--- src/rtl/fetch_unit.sv ---
// rtl/fetch_unit.sv - instruction fetch unit with redirect handling
//
// Purpose: issues word-aligned reads to instruction memory, presents one
// fetched instruction at a time to the decoder, and follows redirects
// (taken branch / JAL / JALR). All outputs are registered.
//
// Ports:
//   CLK, RST                     clock, asynchronous active-high reset
//   imem_req, imem_addr          read request and byte address (held until ack)
//   imem_ack, imem_rdata         one-cycle acknowledge with returned word
//   Inst, inst_pc, inst_valid    instruction to decoder, its address, valid
//   inst_ready                   decoder consumes Inst this cycle
//   redirect, redirect_pc        fetch-stream change and new target
//   misalign_err                 sticky misaligned-target flag
//
// Build option: FETCH_MISALIGN_TRAP_EN - when defined, a redirect to a
// non-word-aligned target enters ERR and sets misalign_err; when undefined
// the low two target bits are cleared and misalign_err is constant 0.

module fetch_unit #(
    parameter logic [31:0] RESET_PC = 32'h0000_0000,
    parameter logic [31:0] NOP_INST = 32'h0000_0013
) (
    input  logic        CLK,
    input  logic        RST,
    output logic        imem_req,
    output logic [31:0] imem_addr,
    input  logic        imem_ack,
    input  logic [31:0] imem_rdata,
    output logic [31:0] Inst,
    output logic [31:0] inst_pc,
    output logic        inst_valid,
    input  logic        inst_ready,
    input  logic        redirect,
    input  logic [31:0] redirect_pc,
    output logic        misalign_err
);

    typedef enum logic [2:0] {
        IDLE = 3'd0,
        REQ  = 3'd1,
        HOLD = 3'd2,
        DROP = 3'd3,
        ERR  = 3'd4
    } state_t;

    state_t      state_q, state_d;
    logic [31:0] pc_q, pc_d;
    logic        imem_req_q, imem_req_d;
    logic [31:0] imem_addr_q, imem_addr_d;
    logic [31:0] inst_q, inst_d;
    logic [31:0] inst_pc_q, inst_pc_d;
    logic        inst_valid_q, inst_valid_d;
    logic        misalign_err_q, misalign_err_d;
    logic [31:0] tgt_q, tgt_d;          // redirect target waiting for the dropped ack
    logic        tgt_bad_q, tgt_bad_d;  // that target is misaligned

    logic [31:0] tgt_pc;
    logic        tgt_bad;
    logic        ack_v;
    logic        jump;
    logic [31:0] jump_pc;
    logic        jump_bad;

`ifdef FETCH_MISALIGN_TRAP_EN
    assign tgt_pc       = redirect_pc;
    assign tgt_bad      = |redirect_pc[1:0];
    assign misalign_err = misalign_err_q;
`else
    logic unused_bits;
    assign tgt_pc       = {redirect_pc[31:2], 2'b00};
    assign tgt_bad      = 1'b0;
    assign misalign_err = 1'b0;
    assign unused_bits  = ^{redirect_pc[1:0], misalign_err_q};
`endif

    // An ack is only honoured against a request we actually have outstanding;
    // this also discards a late ack for a request cut short by reset.
    assign ack_v = imem_ack & imem_req_q;

    always_comb begin
        state_d        = state_q;
        pc_d           = pc_q;
        imem_req_d     = imem_req_q;
        imem_addr_d    = imem_addr_q;
        inst_d         = inst_q;
        inst_pc_d      = inst_pc_q;
        inst_valid_d   = inst_valid_q;
        misalign_err_d = misalign_err_q;
        tgt_d          = tgt_q;
        tgt_bad_d      = tgt_bad_q;
        jump           = 1'b0;
        jump_pc        = tgt_pc;
        jump_bad       = tgt_bad;

        case (state_q)
            IDLE: begin
                if (redirect) begin
                    jump = 1'b1;
                end else begin
                    // Request is raised one cycle after entering REQ.
                    state_d = REQ;
                end
            end
            REQ: begin
                if (redirect) begin
                    if (ack_v || !imem_req_q) begin
                        jump = 1'b1;
                    end else begin
                        // Bus request must stay stable until its ack: park the target.
                        tgt_d     = tgt_pc;
                        tgt_bad_d = tgt_bad;
                        state_d   = DROP;
                    end
                end else if (ack_v) begin
                    inst_d       = imem_rdata;
                    inst_pc_d    = pc_q;
                    inst_valid_d = 1'b1;
                    pc_d         = pc_q + 32'd4;
                    imem_req_d   = 1'b0;
                    state_d      = HOLD;
                end else if (!imem_req_q) begin
                    imem_req_d  = 1'b1;
                    imem_addr_d = pc_q;
                end
            end
            HOLD: begin
                if (redirect) begin
                    jump = 1'b1;
                end else if (inst_ready) begin
                    inst_valid_d = 1'b0;
                    inst_d       = NOP_INST;
                    imem_req_d   = 1'b1;
                    imem_addr_d  = pc_q;
                    state_d      = REQ;
                end
            end
            DROP: begin
                if (redirect) begin
                    tgt_d     = tgt_pc;
                    tgt_bad_d = tgt_bad;
                end
                if (ack_v) begin
                    jump = 1'b1;
                    // A redirect arriving with the ack is the newest target.
                    if (!redirect) begin
                        jump_pc  = tgt_q;
                        jump_bad = tgt_bad_q;
                    end
                end
            end
            ERR: begin
                imem_req_d     = 1'b0;
                inst_valid_d   = 1'b0;
                misalign_err_d = 1'b1;
            end
            default: begin
                state_d = IDLE;
            end
        endcase

        if (jump) begin
            inst_valid_d = 1'b0;
            inst_d       = NOP_INST;
            if (jump_bad) begin
                imem_req_d     = 1'b0;
                misalign_err_d = 1'b1;
                state_d        = ERR;
            end else begin
                pc_d        = jump_pc;
                imem_req_d  = 1'b1;
                imem_addr_d = jump_pc;
                state_d     = REQ;
            end
        end
    end

    always_ff @(posedge CLK or posedge RST) begin
        if (RST) begin
            state_q        <= IDLE;
            pc_q           <= RESET_PC;
            imem_req_q     <= 1'b0;
            imem_addr_q    <= RESET_PC;
            inst_q         <= NOP_INST;
            inst_pc_q      <= 32'h0;
            inst_valid_q   <= 1'b0;
            misalign_err_q <= 1'b0;
            tgt_q          <= 32'h0;
            tgt_bad_q      <= 1'b0;
        end else begin
            state_q        <= state_d;
            pc_q           <= pc_d;
            imem_req_q     <= imem_req_d;
            imem_addr_q    <= imem_addr_d;
            inst_q         <= inst_d;
            inst_pc_q      <= inst_pc_d;
            inst_valid_q   <= inst_valid_d;
            misalign_err_q <= misalign_err_d;
            tgt_q          <= tgt_d;
            tgt_bad_q      <= tgt_bad_d;
        end
    end

    assign imem_req   = imem_req_q;
    assign imem_addr  = imem_addr_q;
    assign Inst       = inst_q;
    assign inst_pc    = inst_pc_q;
    assign inst_valid = inst_valid_q;

endmodule

--- config.mk ---
export PLATFORM = asap7
export DESIGN_NAME = fetch_unit
export DESIGN_NICKNAME = d
export VERILOG_FILES = /design/src/rtl/fetch_unit.sv
export SDC_FILE = /design/constraint.sdc
export NUM_CORES = 1
export LEC_CHECK = 0
export BUFFER_PORTS_ARGS = -buffer_cell BUFx3_ASAP7_75t_R
export CAP_MARGIN = 20
export CORE_MARGIN = 1
export CORE_UTILIZATION = 55
export CORNER = WC
export CTS_CLUSTER_SIZE = 30
export DETAILED_ROUTE_END_ITERATION = 8
export PLACE_DENSITY = 0.79
export SKIP_CTS_REPAIR_TIMING = 1
export SLEW_MARGIN = 10
export SYNTH_ARGS = -nofsm -noshare
export SYNTH_HDL_FRONTEND = slang
export SYNTH_SLANG_ARGS = --single-unit
--- constraint.sdc ---
# times in ps, capacitances in fF
create_clock -name CLK -period 1920 [get_ports CLK]
set_input_delay 384 -clock CLK [delete_from_list [all_inputs] [get_ports CLK]]
set_output_delay 384 -clock CLK [all_outputs]
set_load 1 [all_outputs]
# Word-level counts from Yosys, hierarchy flattened
# Cells that the tools add are included.
# Widths: inputs -> output; s select.
[word_totals] regBits=166 elab_cells=98 output_inout_bits=99 in_bits=69
[classes] bitwise=2 eq_ne=14 reduce_logical=14 muxes=58 n_addsub=1
[op_table] cell="$mux 32" n=22
[op_table] cell="$pmux 32 s2" n=3
[op_table] cell="$add 32x3->32 const B" n=1
[op_table] cell="$mux 3" n=8
[op_table] cell="$mux 1" n=20
[op_table] cell="$ne 3x3->1 const B" n=5
[op_table] cell="$pmux 3 s4" n=1
[op_table] cell="$reduce_and 5->1" n=2
[op_table] cell="$pmux 1 s3" n=3
[op_table] cell="$ne 4x4->1 const B" n=2
[op_table] cell="$eq 3x2->1 const B" n=2
[op_table] cell="$reduce_and 3->1" n=2
[op_table] cell="$reduce_and 6->1" n=1
[op_table] cell="$ne 2x2->1 const B" n=2
[op_table] cell="$reduce_and 4->1" n=1
[op_table] cell="$reduce_bool 4->1" n=1
[op_table] cell="$reduce_or 2->1" n=2
[op_table] cell="$eq 3x1->1 const B" n=1
[op_table] cell="$eq 3x3->1 const B" n=1
[op_table] cell="$logic_not 3->1" n=1
[op_table] cell="$reduce_bool 3->1" n=1
[op_table] cell="$ne 2x1->1 const B" n=1
[op_table] cell="$pmux 1 s2" n=1
[op_table] cell="$reduce_bool 2->1" n=1
[op_table] cell="other kinds (4)" n=4

# Logic depth before layout (Yosys ltp)
# Gate-level depths: netlist of the first run.
[logic_depth] ltp_word=7 mapped_depth=8 mapped_depth_nobuf=5

# Least setup slack after synthesis of the first run
# OpenSTA, ideal clock, no wires.
[synth_path] path_kind="input-to-reg" start="input port redirect" end="register pc_q[16]" arrival_ps=698.2 setup_time_ps=34.4 n_path_buf=2 path_slack_ps=1187.4 cell_stages=6 required_time_ps=1885.6 path_cell_list="INVx1 > AND5x2 > AO221x1 > BUFx2 > BUFx2 > AO31x2"
[synth_between] elab_chain_cells=5 word_cells_on_any_way=13 classes_between="mux: 13"
[synth_lines] item="start: declaration" line_no="34" rtl="input logic redirect,"
[synth_lines] item="$mux 32 or $mux 1 (tied branches)"
[synth_lines] item="$mux 32 or $mux 1 (tied branches)" line_no="143" rtl="if (ack_v) begin"
[synth_lines] item="$mux 32 or $mux 1 (tied branches)" line_no="96" rtl="case (state_q)"
[synth_lines] item="$mux 32" line_no="165" rtl="if (jump_bad) begin"
[synth_lines] item="$mux 32 *" line_no="162" rtl="if (jump) begin"
[synth_lines] item="named net pc_d[16]" line_no="48" rtl="logic [31:0] pc_q, pc_d;"
[synth_lines] item="end signal: assignment" line_no="192" rtl="pc_q <= pc_d;"
[synth_lines] item="end: declaration" line_no="48"
# The timed path passes the listed nets; every way through them passes the cells marked *.
# A chain may end at the register's enable or synchronous reset.

# Final worst setup path of the first run
[layout_path] start="input port imem_ack" end="register inst_q[7] (netlist: Inst[7])"
[layout_between] elab_chain_cells=7 word_cells_on_any_way=13 classes_between="eq/ne: 4; mux: 5; bitwise: 1; reduce/logical: 3"
[layout_lines] item="start: declaration" line_no="28" rtl="input logic imem_ack,"
[layout_lines] item="$and 1x1->1 *" line_no="79" rtl="assign ack_v = imem_ack & imem_req_q;"
[layout_lines] item="$logic_or 1x1->1" line_no="107" rtl="if (ack_v || !imem_req_q) begin"
[layout_lines] item="$mux 1" line_no="107"
[layout_lines] item="$mux 1" line_no="106" rtl="if (redirect) begin"
[layout_lines] item="$pmux 1 s3" line_no="96"
[layout_lines] item="$ne 3x3->1 (no source line) or $reduce_bool 3->1 (tied branches)"
[layout_lines] item="$reduce_and 5->1 (no source line)"
[layout_lines] item="end signal: assignment" line_no="195" rtl="inst_q <= inst_d;"
[layout_lines] item="end: declaration" line_no="51" rtl="logic [31:0] inst_q, inst_d;"
# Mark *: on every way between the ends. The rest lies on a longest branch, timed or not.

==> metrics, run 1 <==
post-route ant nets=0; Root Buffer=BUFx4; Non-Filler Instances=between 1,000 and 1,500; share of layout cells above drive strength 1=34.32%; cell occurring most often along the worst timing path=BUFx2; Slew Viols, Final=0; ys flop type=DFFASRHQNx1; core area=240.2 um^2; Crit. End Element=register; Port-buffer cells=164; vias in the first global route=8,908; Synth area leader=DFFASRHQNx1; clock tree sinks=166; Final Setup Violations=0; Routed WL=2940 um; Max Clk Rate=approximately 1200 MHz; Tmin final=857.5 ps; critical path class=input pin to register; CP cell instances=BUFx3 -> NAND2x1 -> BUFx2 -> AND4x1 -> BUFx2 -> AOI21x1 -> BUFx2 -> OA21x2; # IOs=between 150 and 200; post-synthesis sequential area ratio=between 40% and 50%; M2 WL=roughly 1100 um; register-to-register setup slack=roughly 1200 ps; CP startpoint kind=input pin; deepest clock path buffer count=2; PD cells=2884 nW/um^2; Bufs and invs on worst path=4; Vias=10,130; RSZ-0062 raised after global routing=no; Placed Cells=about 1,300; #FFs+latches synth=166; Worst Skew=8.738 ps; vias per cell=7.442; Mapped Cells=945; ranking of synthesized cells by area=DFFASRHQNx1, OA21x2, AO21x1, NOR2x1, INVx1; Synth top area share=46.79%; Rows=57; Vert. Die Dim=about 18 um; clk slew on worst S/H paths=26 ps; largest net degree at the start of global routing=between 70 and 80; placer congestion estimate=0.5576; post-DP HPWL=between 2000 and 2500 um; Layout Utilization=67.01%; Synth warnings=1; CTS Buf Count=17; Slowest cell on crit path=AOI21x1; Worst Hold Class=register to register; Hold WS=87.10 ps; CP max stage delay=106 ps; Max FO, Critical Path=34; TritonRoute pass-1 iters=4; family with the most delay on the worst path=buffers and inverters; diode count=0; Slew Limit Headroom=14.45%; critical path data arrival time=963 ps; synthesized area=~130 um^2; outcome=completed; Die Area=311.1 um^2; wire per inst=2.160 um; Netlist cell types=37; M3 WL post-DR=1307 um; area growth from synthesis to layout=19.66%; WP data required=2026 ps; fin crit share=44.66%; max cap viols=0; grt ovf=0; htree depth=4; CTS tree=built; first-pass GRT wire length=4590 um; worst skew pair latency=approximately 130 ps; setup TNS=0 ps; DR DRC count=0; Initial DRC Count=366; Worst IR Drop VDD=1.237 mV; nets@finish=1,303; Post-synth ARST share=100.0%; initial core utilization=56.00%; final hold vios=0; Die Wd=17.64 um; gr usage total=a little under an eighth; syn avg cell area=0.1423 um^2; static leakage=1503 nW; routed length on M4=455 um; Worst Tran Pin Value=273.8 ps
Yosys cell counts (2+ instances only):
cell type	number
DFFASRHQNx1	166
INVx1	125
OA21x2	99
AO21x1	91
NOR2x1	78
BUFx2	74
AND2x2	39
OR3x1	39
OA211x2	37
AO221x1	32
NAND2x1	27
AOI21x1	24
OR4x1	19
AND3x1	10
OR5x1	10
AND4x1	9
AO31x2	9
OAI21x1	8
OR2x2	7
XOR2x2	7
AND5x1	5
NOR3x1	5
AO211x2	4
XNOR2x2	4
AO32x1	3
AO33x2	2
BUFx3	2
power breakdown:
part,total [mW],switching (mW),internal (mW),leakage (nW)
Combinational,0.222,0.102,0.118,999
Sequential,0.171,0.0318,0.139,398
Clock,0.0714,0.0322,0.0390,106
through the flow:
step           area, um^2  power, mW  setup slack, ps
2_1_floorplan       141.7     0.3369            522.6
3_3_place_gp        155.0     0.3898            953.7
3_5_place_dp        155.0     0.3919            954.2
4_1_cts             160.7     0.4633             1074
5_1_grt             160.9     0.4803             1051
6_report            160.9     0.4641             1063
placed cells by master (no fill, tap or decap), types with 2 or more instances in the layout:
cell / n
BUFx10: 19
OR5x1: 10
AND3x1: 10
AO221x1: 31
DFFASRHQNx1: 166
INVx5: 3
CKINVDCx5p33: 2
OR3x1: 39
OR2x2: 7
AO32x1: 3
BUFx8: 2
NAND2x1: 27
AO31x2: 9
INVx1: 124
BUFx2: 13
OA211x2: 37
AND2x2: 39
OA21x2: 99
AOI21x1: 24
OR4x1: 19
XOR2x2: 7
BUFx3: 166
AND5x1: 5
AO33x2: 2
XNOR2x2: 4
TIEHIx1: 166
BUFx4f: 2
AND4x1: 9
AO211x2: 4
AO21x1: 91
OAI21x1: 8
INVx4: 5
NOR2x1: 78
NOR3x1: 5
registers in the layout, indices dropped and copies added, names as in the netlist:
signal      cells
state_q         3
imem_req        1
inst_pc        32
tgt_q          32
pc_q           32
imem_addr      32
Inst           32
tgt_bad_q       1
inst_valid      1
cell type report:
type                            count  area, um^2
Sequential cell                   166       62.93
Tie cell                          167       7.305
Multi-Input combinational cell    573       60.19
Timing Repair Buffer              182       15.82
Tap cell                          114       3.324
Inverter                          127       5.642
Fill cell                        1289       79.23
Clock inverter                     10       1.414
Clock buffer                       22       4.330
worst paths after layout:
check / startpoint / to / cells past startpoint
setup / recovery: imem_ack / Inst[7] / 8
hold / removal: tgt_q[0] / tgt_q[0] / 1
setup reg to reg: state_q[0] / Inst[7] / 7
hold reg to reg: tgt_q[0] / tgt_q[0] / 1
max in group asynchronous: RST / state_q[2] / 4
min in group asynchronous: RST / inst_pc[29] / 2
kinds of logic after synthesis:
group | Yosys count | synth area share [%]
buffers and inverters | 204 | 8.412
XOR/XNOR | 11 | 1.312
flip-flops | 166 | 46.79
other | 2 | 0.06504
AND/OR/NAND/NOR | 250 | 17.37
AO/OA/AOI/OAI | 312 | 26.06
layer usage:
layer,up-vias,share of wire (%),GRT usage (%)
M7,-,0,0
M6,0,0,0
M5,0,3.4,2.765
M4,97,15,3.618
M3,887,44,20.52
M2,5492,37,29.97
M1,3652,-,-
worst register-to-register path, stage delays in order, from the launching register on:
cell         delay [ps]
DFFASRHQNx1         159
INVx1               105
AND2x2               68
AND4x1               28
BUFx2                77
AOI21x1             125
BUFx2               102
OA21x2               53
Power figures use the tool's default switching activity.
==> run 2, diff against run 1 <==
Clock period 1920 ps to 875 ps, I/O delays scaled along.
==> run 2 against run 1 <==
  * Die area is the same
  * Core utilization fell by 0.30 points
  * Largest power group unchanged
  * Worst hold slack lost 9.9 ps
==> metrics, run 2 (synthesized netlist as in run 1, its figures left out) <==
Placed Area=155.4 um^2 (was 155.0 um^2); Final Cell Area=160.2 um^2 (was 160.9 um^2); Final Setup Violations=0 (unchanged); fin crit share=about three quarters; post-route ant nets=0 (unchanged); Die Area=311.1 um^2 (unchanged); Worst Tran Pin Value=253.1 ps (was 273.8 ps); critical path class=register to register (was input pin to register); initial core utilization=56.00% (unchanged); wire per inst=2.152 um (was 2.160 um); commonest non-fill, non-tap cell in the layout=BUFx3; placer congestion estimate=0.5798 (was 0.5576); TritonRoute pass-1 iters=4 (unchanged); worst skew pair latency=126 ps (about the same); WP data required=966 ps (was 2026 ps); CP startpoint kind=register (was input pin); RSZ-0062 raised after global routing=no (unchanged); critical path data arrival time=744 ps (was 963 ps); post-DP HPWL=2092 um (was 2085 um); deepest clock path buffer count=2 (unchanged); max cap viols=0 (unchanged); Slew Limit Headroom=20.90% (was 14.45%); Crit. End Element=register (unchanged); setup TNS=0 ps (unchanged); fin worst setup slack=222.0 ps (was 1063 ps); Place WS=208.3 ps (was 954.2 ps); Die Wd=17.64 um (unchanged); area growth from synthesis to layout=19.12% (was 19.66%); final hold vios=0 (unchanged); PD cells=6246 nW/um^2 (was 2884 nW/um^2); gr usage total=11.53% (was 11.43%); static leakage=1499 nW (was 1503 nW); CTS tree=built (unchanged); Routed WL=2931 um (was 2940 um); Vias=10,130 (about the same); largest net degree at the start of global routing=90 (was 74); sequential cell area=62.93 um^2 (unchanged); first-pass GRT wire length=4596 um (was 4590 um); Root Buffer=BUFx4 (unchanged); Worst Skew=8.867 ps (was 8.738 ps); Port-buffer cells=164 (unchanged); Hold WS=77.20 ps (was 87.10 ps); hold-critical path depth=2 (was 1); # fillers=1,278 (was 1,289); FF-to-FF path depth=6 (was 7); # IOs=168 (unchanged); vias per cell=7.437 (was 7.442); Max FO, Critical Path=21 (was 34); htree depth=4 (unchanged); core area=240.2 um^2 (unchanged); Max Clk Rate=1531 MHz; clk slew on worst S/H paths=25 ps (was 26 ps); DR DRC count=0 (unchanged); nets@finish=1,307 (was 1,303); grt ovf=0 (unchanged); Worst Hold Class=input pin to register (was register to register); Worst IR Drop VDD=2.847 mV (was 1.237 mV); Vert. Die Dim=17.64 um (unchanged); vias in the first global route=8,786 (was 8,908); share of layout cells above drive strength 1=34.38% (was 34.32%); outcome=completed (unchanged); clock tree sinks=166 (unchanged); most frequent cells in the layout=BUFx3, DFFASRHQNx1, TIEHIx1 (was DFFASRHQNx1, TIEHIx1, BUFx3); Layout Utilization=66.71% (was 67.01%); footprint of the multi-input gates=60.19 um^2 (unchanged); Slew Viols, Final=0 (unchanged); CTS Buf Count=17 (unchanged); Tmin final=653.0 ps; Initial DRC Count=368 (was 366); Rows=57 (unchanged); diode count=0 (unchanged)
==> run 2: cell count changes in the layout (fill, tap and decap cells not counted), sizes merged <==
cell     previous run  this run
BUF               204       208
INV               135       134
CKINVDC             2         0
==> run 2: final timing paths <==
kind,start,to,slack [ps]
max reg2reg,state_q[2],pc_q[20],222
max in group asynchronous,RST,imem_addr[24],566
max,state_q[2],pc_q[20],222
min in group asynchronous,RST,inst_pc[30],93
min,redirect_pc[27],tgt_q[27],77
min reg2reg,tgt_q[1],tgt_q[1],88
==> run 2: area by class of cell <==
type | instances | area share [%]
Timing Repair Buffer | 186 | 10.14
Tap cell | 114 | 2.075
Clock inverter | 7 | 0.3731
Inverter | 127 | 3.540
Tie cell | 167 | 4.559
Sequential cell | 166 | 39.28
Clock buffer | 22 | 2.475
Multi-Input combinational cell | 573 | 37.56
==> run 2: routing by layer <==
layer / vias up / part of all wire [%] / global-route usage [%] / routed length, um
M1: 3657 / - / - / -
M2: 5418 / 36 / 30.68 / 1042
M3: 947 / 44 / 20.34 / 1297
M4: 107 / 17 / 3.681 / 490
M5: 0 / 3.4 / 2.738 / 101
M6: 0 / 0 / 0 / 0
M7: - / 0 / 0 / 0
==> run 2: through the flow <==
step | instances | total power [mW]
3_5_place_dp | 1331 | 0.8600
5_1_grt | 1362 | 1.037
2_1_floorplan | 1110 | 0.7367
6_report | 1362 | 1.001
4_1_cts | 1360 | 0.9996
3_3_place_gp | 1331 | 0.8538
==> run 2: worst max-delay path, stage by stage, from the launching register on <==
cell and delay [ps]:
DFFASRHQNx1 148, INVx1 72, OR4x1 149, BUFx2 90
NOR3x1 50, AND5x1 71, AO211x2 38
==> run 2: report_power, final <==
| group | leakage (nW) | switching (mW) | internal [mW] |
|---|---|---|---|
| clock network | 89.5 | 0.0633 | 0.0753 |
| registers | 398 | 0.0692 | 0.305 |
| logic | 1010 | 0.227 | 0.260 |
| total | 1500 | 0.359 | 0.640 |
==> run 3, diff against run 2 <==
Settings changed: CORE_UTILIZATION 55 to 52, PLACE_DENSITY 0.79 to 0.78.
Clock period 875 ps to 550 ps, I/O delays scaled along.
==> run 3 against run 2 <==
  * First-iteration DRC count up 0.82%
  * Critical path depth unchanged
  * Core utilization down 2.7 points
  * Setup slack worse by 200 ps
  * Global-route usage down 0.64 points
  * Clock power up 75%
  * Power up 63%
  * Sequential power up 54%
  * Largest power group unchanged
  * Highest routed layer unchanged
==> metrics, run 3 (synthesized netlist as in run 1, its figures left out) <==
nets@finish=1,338 (was 1,307); family with the most delay on the worst path=simple AND/OR/NAND/NOR gates (unchanged); Max FO, Critical Path=13 (was 21); area growth from synthesis to layout=21.55% (was 19.12%); CTS Buf Count=17 (unchanged); core area=255.5 um^2 (was 240.2 um^2); Tmin final=526.8 ps (was 653.0 ps); vias per cell=7.264 (was 7.437); Rows=59 (was 57); Die Wd=18.08 um (was 17.64 um); grt ovf=0 (unchanged); # fillers=1,374 (was 1,278); CP Launch Point=state_q[1] (was state_q[2]); Slew Viols, Final=0 (unchanged); first-pass GRT wire length=4622 um (was 4596 um); Routed WL=2951 um (was 2931 um); initial core utilization=52.64% (was 56.00%); critical path data arrival time=618 ps (was 744 ps); WP data required=641 ps (was 966 ps); clk slew on worst S/H paths=26 ps (was 25 ps); Final Setup Violations=0 (unchanged); max cap viols=0 (unchanged); htree depth=4 (unchanged); worst skew pair latency=126 ps (about the same); Final Cell Area=163.5 um^2 (was 160.2 um^2); sequential cell area=62.93 um^2 (unchanged); TritonRoute pass-1 iters=4 (unchanged); Bufs and invs on worst path=2 (unchanged); Worst Tran Pin Value=196.7 ps (was 253.1 ps); critical path class=register to register (unchanged); Worst IR Drop VDD=5.127 mV (was 2.847 mV); clock tree sinks=166 (unchanged); Hold WS=7.831 ps (was 77.20 ps); M3 WL post-DR=1345 um (was 1297 um); setup TNS=0 ps (unchanged); Worst Hold Class=input pin to async pin (was input pin to register); reg2reg start=state_q[1] (was state_q[2]); most frequent cells in the layout=BUFx3, DFFASRHQNx1, TIEHIx1 (unchanged); gr usage total=10.89% (was 11.53%); CTS tree=built (unchanged); PD cells=9975 nW/um^2 (was 6246 nW/um^2); Worst R2R End=pc_q[28] (was pc_q[20]); register-to-register setup slack=23 ps (was 222 ps); CP cell instances=INVx2 -> OR4x1 -> BUFx3 -> NOR3x1 -> AND5x1 -> AO211x2 (was INVx1 -> OR4x1 -> BUFx2 -> NOR3x1 -> AND5x1 -> AO211x2); final hold vios=0 (unchanged); fin crit share=95.79% (was 74.63%); M2 WL=1100 um (was 1042 um); Placed Cells=1,368 (was 1,331); Crit. End Element=register (unchanged); share of layout cells above drive strength 1=36.12% (was 34.38%); static leakage=1554 nW (was 1499 nW); FF-to-FF path depth=6 (unchanged); outcome=completed (unchanged); Die Area=327.0 um^2 (was 311.1 um^2); RSZ-0062 raised after global routing=no (unchanged); # IOs=168 (unchanged); Slew Limit Headroom=38.52% (was 20.90%); Non-Filler Instances=1,400 (was 1,362); Vias=10,170 (was 10,130); Port-buffer cells=164 (unchanged); CP max stage delay=122 ps (was 149 ps); DR DRC count=0 (unchanged); post-route ant nets=0 (unchanged); Slowest cell on crit path=DFFASRHQNx1 (was OR4x1); Vert. Die Dim=18.08 um (was 17.64 um); Final Power=1.631 mW (was 1.001 mW); deepest clock path buffer count=2 (unchanged); Worst Skew=9.378 ps (was 8.867 ps); commonest non-fill, non-tap cell in the layout=BUFx3 (unchanged); placer congestion estimate=0.5710 (was 0.5798); CP startpoint kind=register (unchanged); wire per inst=2.108 um (was 2.152 um); diode count=0 (unchanged); Placed Area=158.3 um^2 (was 155.4 um^2); largest net degree at the start of global routing=77 (was 90); vias in the first global route=8,940 (was 8,786); footprint of the multi-input gates=60.19 um^2 (unchanged); Max Clk Rate=1898 MHz (was 1531 MHz); routed length on M4=407 um (was 490 um); Root Buffer=BUFx4 (unchanged); post-DP HPWL=2228 um (was 2092 um); Initial DRC Count=371 (was 368)
[run 3: area by class of cell]
class | instances | area share, %
flip-flops and latches | 166 | 38.49
multi-input cells | 573 | 36.81
repair buffers | 217 | 11.44
tie cells | 167 | 4.468
inverters | 127 | 3.487
clock buffers | 21 | 2.524
well taps | 118 | 2.105
clock inverters | 11 | 0.6689
[run 3: worst max path at each step]
stage,to,slack [ps],cells past startpoint
global placement,Inst[1],40,7
global route,imem_addr[17],11,6
floorplan,pc_q[25],64,7
CTS,pc_q[28],32,6
detailed placement,pc_q[28],37,6
finish,pc_q[28],23,6
[run 3: power by group]
group          leakage (nW)  switching, mW  internal (mW)
logic                  1050          0.381          0.428
registers               398         0.0925          0.485
clock network           103          0.111          0.131
[run 3: metal layers]
layer,vias up,share of wire (%),global-route usage (%)
M7,-,0,0
M6,0,0,0
M5,0,3.3,2.790
M4,113,14,3.071
M3,805,46,19.74
M2,5530,37,28.60
M1,3722,-,-
[run 3: per-stage QoR]
step / setup slack (ps) / util [%]
after floorplan: 64.17 / -
after global placement: 39.89 / 61.95
after detailed placement: 37.30 / 61.95
after CTS: 31.88 / 63.99
after global routing: 11.18 / 63.99
final: 23.18 / 63.99
